### src/rtl/drum_mult_pipe.sv
// Pipelined DRUM-style approximate (or per-transaction exact) unsigned multiplier.
// Latency 3 register stages; global stall: in_ready = !out_valid || out_ready, every stage holds when it is 0.
module drum_mult_pipe #(
    parameter int WIDTH = 16,
    parameter int K     = 6
) (
    input  logic                 clk,
    input  logic                 rst_n,
    input  logic                 in_valid,
    output logic                 in_ready,
    input  logic [WIDTH-1:0]     in_a,
    input  logic [WIDTH-1:0]     in_b,
    input  logic                 in_exact,
    output logic                 out_valid,
    input  logic                 out_ready,
    output logic [2*WIDTH-1:0]   out_p,
    output logic                 out_exact
);
    localparam int PW = 2 * WIDTH;
    localparam int LW = $clog2(WIDTH);
    localparam int SW = $clog2(PW);

    generate
        if (WIDTH < 4 || WIDTH > 64 || K < 3 || K > WIDTH - 1) begin : g_bad_param
            $error("drum_mult_pipe: illegal WIDTH/K combination");
        end
    endgenerate

    typedef struct packed {
        logic [WIDTH-1:0] a;
        logic [WIDTH-1:0] b;
        logic             exact;
        logic [LW-1:0]    pa;
        logic [LW-1:0]    pb;
        logic             za;
        logic             zb;
    } s1_t;

    typedef struct packed {
        logic [K-1:0]  seg;
        logic [SW-1:0] sh;
    } seg_t;

    function automatic logic [LW-1:0] lead_one(input logic [WIDTH-1:0] x);
        logic [LW-1:0] r;
        r = '0;
        for (int i = 0; i < WIDTH; i++) begin
            if (x[i]) r = LW'(i);
        end
        return r;
    endfunction

    // Operands below 2^K pass through untouched, which keeps small products exact.
    function automatic seg_t mk_seg(input logic [WIDTH-1:0] x, input logic [LW-1:0] p, input logic z);
        seg_t          r;
        logic [SW-1:0] sh;
        r  = '0;
        sh = SW'(p) - SW'(K - 1);
        if (z || (x >> K) == '0) begin
            r.seg = x[K-1:0];
            r.sh  = '0;
        end else begin
            r.seg = K'(x >> sh) | K'(1);
            r.sh  = sh;
        end
        return r;
    endfunction

    logic          advance;
    s1_t           s1_d, s1_q;
    logic          v1_q;
    seg_t          ga, gb;
    logic [PW-1:0] raw_d, raw_q;
    logic [SW-1:0] sh_d, sh_q;
    logic          ex2_q, v2_q;
    logic [PW-1:0] p_d, out_p_q;
    logic          out_valid_q, out_exact_q;

    assign advance  = !out_valid_q || out_ready;
    assign in_ready = advance;

    always_comb begin
        s1_d       = '0;
        s1_d.a     = in_a;
        s1_d.b     = in_b;
        s1_d.exact = in_exact;
        s1_d.pa    = lead_one(in_a);
        s1_d.pb    = lead_one(in_b);
        s1_d.za    = (in_a == '0);
        s1_d.zb    = (in_b == '0);
    end

    always_comb begin
        ga    = mk_seg(s1_q.a, s1_q.pa, s1_q.za);
        gb    = mk_seg(s1_q.b, s1_q.pb, s1_q.zb);
        sh_d  = ga.sh + gb.sh;
        raw_d = s1_q.exact ? ({{WIDTH{1'b0}}, s1_q.a} * {{WIDTH{1'b0}}, s1_q.b})
                           : PW'({{K{1'b0}}, ga.seg} * {{K{1'b0}}, gb.seg});
    end

    always_comb begin
        p_d = ex2_q ? raw_q : (raw_q << sh_q);
    end

    always_ff @(posedge clk or negedge rst_n) begin
        if (!rst_n) begin
            s1_q        <= '0;
            v1_q        <= 1'b0;
            raw_q       <= '0;
            sh_q        <= '0;
            ex2_q       <= 1'b0;
            v2_q        <= 1'b0;
            out_p_q     <= '0;
            out_exact_q <= 1'b0;
            out_valid_q <= 1'b0;
        end else if (advance) begin
            v1_q        <= in_valid;
            s1_q        <= s1_d;
            v2_q        <= v1_q;
            raw_q       <= raw_d;
            sh_q        <= sh_d;
            ex2_q       <= s1_q.exact;
            out_valid_q <= v2_q;
            // Bubbles leave the last result on out_p instead of loading garbage.
            if (v2_q) begin
                out_p_q     <= p_d;
                out_exact_q <= ex2_q;
            end
        end
    end

    assign out_valid = out_valid_q;
    assign out_p     = out_p_q;
    assign out_exact = out_exact_q;

endmodule

### config.mk
export PLATFORM = asap7
export DESIGN_NAME = drum_mult_pipe
export DESIGN_NICKNAME = d
export VERILOG_FILES = /design/src/rtl/drum_mult_pipe.sv
export SDC_FILE = /design/constraint.sdc
export NUM_CORES = 1
export LEC_CHECK = 0
export ABC_CLOCK_PERIOD_IN_PS = 910
export BUFFER_PORTS_ARGS = -buffer_cell BUFx2_ASAP7_75t_R
export CAP_MARGIN = 10
export CORE_UTILIZATION = 63
export CORNER = BC
export CTS_CLUSTER_SIZE = 12
export DETAILED_ROUTE_END_ITERATION = 7
export PLACE_DENSITY_LB_ADDON = 0.1
export RECOVER_POWER = 50
export SETUP_SLACK_MARGIN = 5.0
export SYNTH_ARGS = -nofsm -noshare
export SYNTH_HDL_FRONTEND = slang
export SYNTH_SLANG_ARGS = --single-unit
### constraint.sdc
# times in ps, capacitances in fF
create_clock -name clk -period 910 [get_ports clk]
set_input_delay 227.5 -clock clk [delete_from_list [all_inputs] [get_ports clk]]
set_output_delay 227.5 -clock clk [all_outputs]
set_load 1 [all_outputs]
==> summary.md <==
| Metric | Value |
|---|---|
| GPL Wtd Cong | `approximately 0.62` |
| Worst setup EP type | `flip-flop` |
| DP HPWL | `between 4 and 5 mm` |
| Die Height | `22.5 um` |
| Initial core utilization | `roughly 64%` |
| Most numerous cell in the Yosys netlist | `INVx1` |
| Final ANT Viol Nets | `0` |
| Asr flop ratio synth | `100%` |
| Crit-path max cell delay | `119 ps` |
| Root Buffer | `BUFx4` |
| CTS buffer count | `17` |
| Vias in the first global route | `approximately 18,000` |
| Worst slew margin | `-21.6%` |
| Syn Inst Count | `around 2,300` |
| Final Skew | `around 15 ps` |
| Tcrit/Tclk final | `between 80% and 90%` |
| Final-stage net count | `approximately 2,600` |
| Worst EP required | `approximately 960 ps` |
| CP Max Fanout | `23` |
| Syn Area/Cell | `around 0.11 um2` |
| Initial DRC count | `~550` |
| Failing checks | `max-slew violations` |
| Setup violators final | `0` |
| First-pass GRT wire length | `between 8 and 9 mm` |
| Fin. Hold Viols | `0` |
| Core box area | `between 400 and 500 um2` |
| Crit-path most repeated cell | `FAx1` |
| # hold bufs at CTS | `0` |
| Ys Warns | `1` |
| CTS H-tree lvls | `4` |
| Worst Path Arrival | `between 700 and 800 ps` |
| Wirelength, routed | `roughly 5.5 mm` |
| Critical-path top delay cell | `DFFASRHQNx1` |
| CP Launch Type | `flip-flop` |
| Delay-heaviest family, CP | `adder cells` |
| Share of layout cells above drive strength 1 | `~29%` |
| TritonCTS clock tree | `built` |
| Vias | `18,800` |
| Clock Latency Late Sink | `about 73 ps` |
| Worst-path cell chain | `NOR2x1 > FAx1 > INVx1 > FAx1 > OR3x1 > INVx1 > FAx1 > XOR2x2 > FAx1 > INVx1 > FAx1 > MAJx2 > OA21x2 > OA31x2 > OA21x2 > OA211x2 > OR3x1 > NAND3x1 > AND2x2 > AO21x1 > XNOR2x2 > AO22x1` |
| Most instantiated cells after synthesis | `457 x INVx1, 335 x NOR2x1, 211 x FAx1` |
| DRC viols | `0` |
| Post-synthesis cell type count | `40` |
| WP buf/inv | `3` |
| Antenna cell count | `0` |
| RSZ-0062 raised after global routing | `false` |
| Post-DR wirelength/cell | `2.15 um` |
| Via density per instance | `approximately 7.4` |
| Core Util, Final | `66.3%` |
| All-Layer GR Usage | `13.5%` |
| Io pins | `between 70 and 80` |
| Worst slew pin tran | `389 ps` |
| Post_cts resized | `0` |
| Drt pass-1 iters | `4` |
| Total congestion overflow | `0` |
| Cell taking the most area after synthesis | `DFFASRHQNx1` |
| Post-synthesis cell area | `264 um2` |
| Cell Rows | `75` |
| Port Buffers | `71` |
| Setup ws final | `approximately 180 ps` |
| Yosys top cell area share | `around 17%` |
| Setup repair bufs after CTS | `0` |
| Clock transition at path regs | `between 10 and 15 ps` |
| Clock period minus worst slack | `around 730 ps` |
| Most used DFF post-synth | `DFFASRHQNx1` |
| MaxCap Viol Count | `0` |
| Pre-CTS setup slack | `193 ps` |
| Setup TNS | `0 ps` |
| Worst hold path type | `flip-flop to flip-flop` |
| Synth Register Bits | `around 120` |
| Die width | `approximately 22 um` |
| Fmax | `about 1.4 GHz` |
| P&R area growth vs syn | `4.04%` |
| Pin count of the biggest net entering global routing | `89` |
| CTS Buffer Depth | `2` |
| Synth area leaders | `DFFASRHQNx1 17%, FAx1 16%, NOR2x1 11%` |
| Seq/Total Area, Yosys | `16.8%` |
| WS Path Type | `flip-flop to flip-flop` |
| Outcome | `complete, but fails checks` |
| Full die area | `slightly above 500 um2` |
| Max-slew violation count | `91` |
| Clock Sinks | `117` |
## per-stage QoR
step | hold slack (ps) | area, um2 | cells
3_3_place_gp | 38.2 | 269 | 2527
4_1_cts | 39.0 | 274 | 2559
2_1_floorplan | 36.9 | 269 | 2435
5_1_grt | 40.7 | 274 | 2559
3_5_place_dp | 38.8 | 269 | 2527
6_report | 39.0 | 274 | 2559
## kinds of logic (layout without fill, tap and decap cells)
logic type	Yosys count	count (layout)	share of synthesized area (%)
compound gates	486	486	20.2
xor+xnor	145	145	8.84
fa+ha+maj	243	243	17.9
buf+inv	603	577	11.7
flops	117	117	16.8
other cells	1	117	0.0166
simple gates	724	724	24.5
## sequential cells by signal, indices dropped and copies added, names as in the netlist
| name | count |
|---|---|
| sh_q | 5 |
| s1_q | 43 |
| v1_q | 1 |
| raw_q | 32 |
| out_exact | 1 |
| ex2_q | 1 |
| out_valid | 1 |
| v2_q | 1 |
| out_p | 32 |
## cell type report
class	instances	area (um2)
clock buffers	21	4.24
clock inverters	11	1.25
fillers	2393	139
inverters	457	20.0
multi-input cells	1598	188
flip-flops and latches	117	44.4
well taps	150	4.37
tie cells	117	5.12
repair buffers	88	6.62
## metal layers
layer	global-route usage (%)	vias up	wire length [um]
M7	0	-	0
M6	0	0	8
M5	2.36	4	106
M4	2.99	90	561
M3	29.6	1120	2950
M2	30.7	10700	1860
M1	-	6881	-
## placed cells by master, fill, tap and decap left out, types with 3 or more instances in the layout
cell,n
OAI21x1,16
OR4x1,23
AO22x1,22
XNOR2x2,89
DFFASRHQNx1,117
AO221x1,25
NOR2x1,335
OAI22x1,12
AO32x1,7
NAND3x1,4
BUFx2,74
AND4x1,8
OA211x2,84
AND3x1,14
AND2x2,105
AOI22x1,5
OA22x2,12
OR5x1,5
INVx5,6
NOR3x1,3
TIEHIx1,117
AOI211x1,4
OR2x2,87
BUFx10,16
AOI21x1,21
BUFx12,3
AO21x1,168
XOR2x2,54
AO222x2,3
NAND2x1,80
OA21x2,99
FAx1,211
INVx1,457
OR3x1,60
MAJx2,32
BUFx3,14
## worst paths after layout
path                               start   endpoint  slack [ps]  cells after the start
worst max-delay path            s1_q[29]  raw_q[30]         178                     22
worst min-delay path             s1_q[0]    s1_q[0]          39                      1
worst max register to register  s1_q[29]  raw_q[30]         178                     22
worst min register to register   s1_q[0]    s1_q[0]          39                      1
max in group asynchronous          rst_n   s1_q[31]         545                      2
min in group asynchronous          rst_n  out_p[14]         176                      1
Power is left out: the tool's default activity adds up to more than one toggle a clock period on the data nets, which glitch-free logic cannot reach.
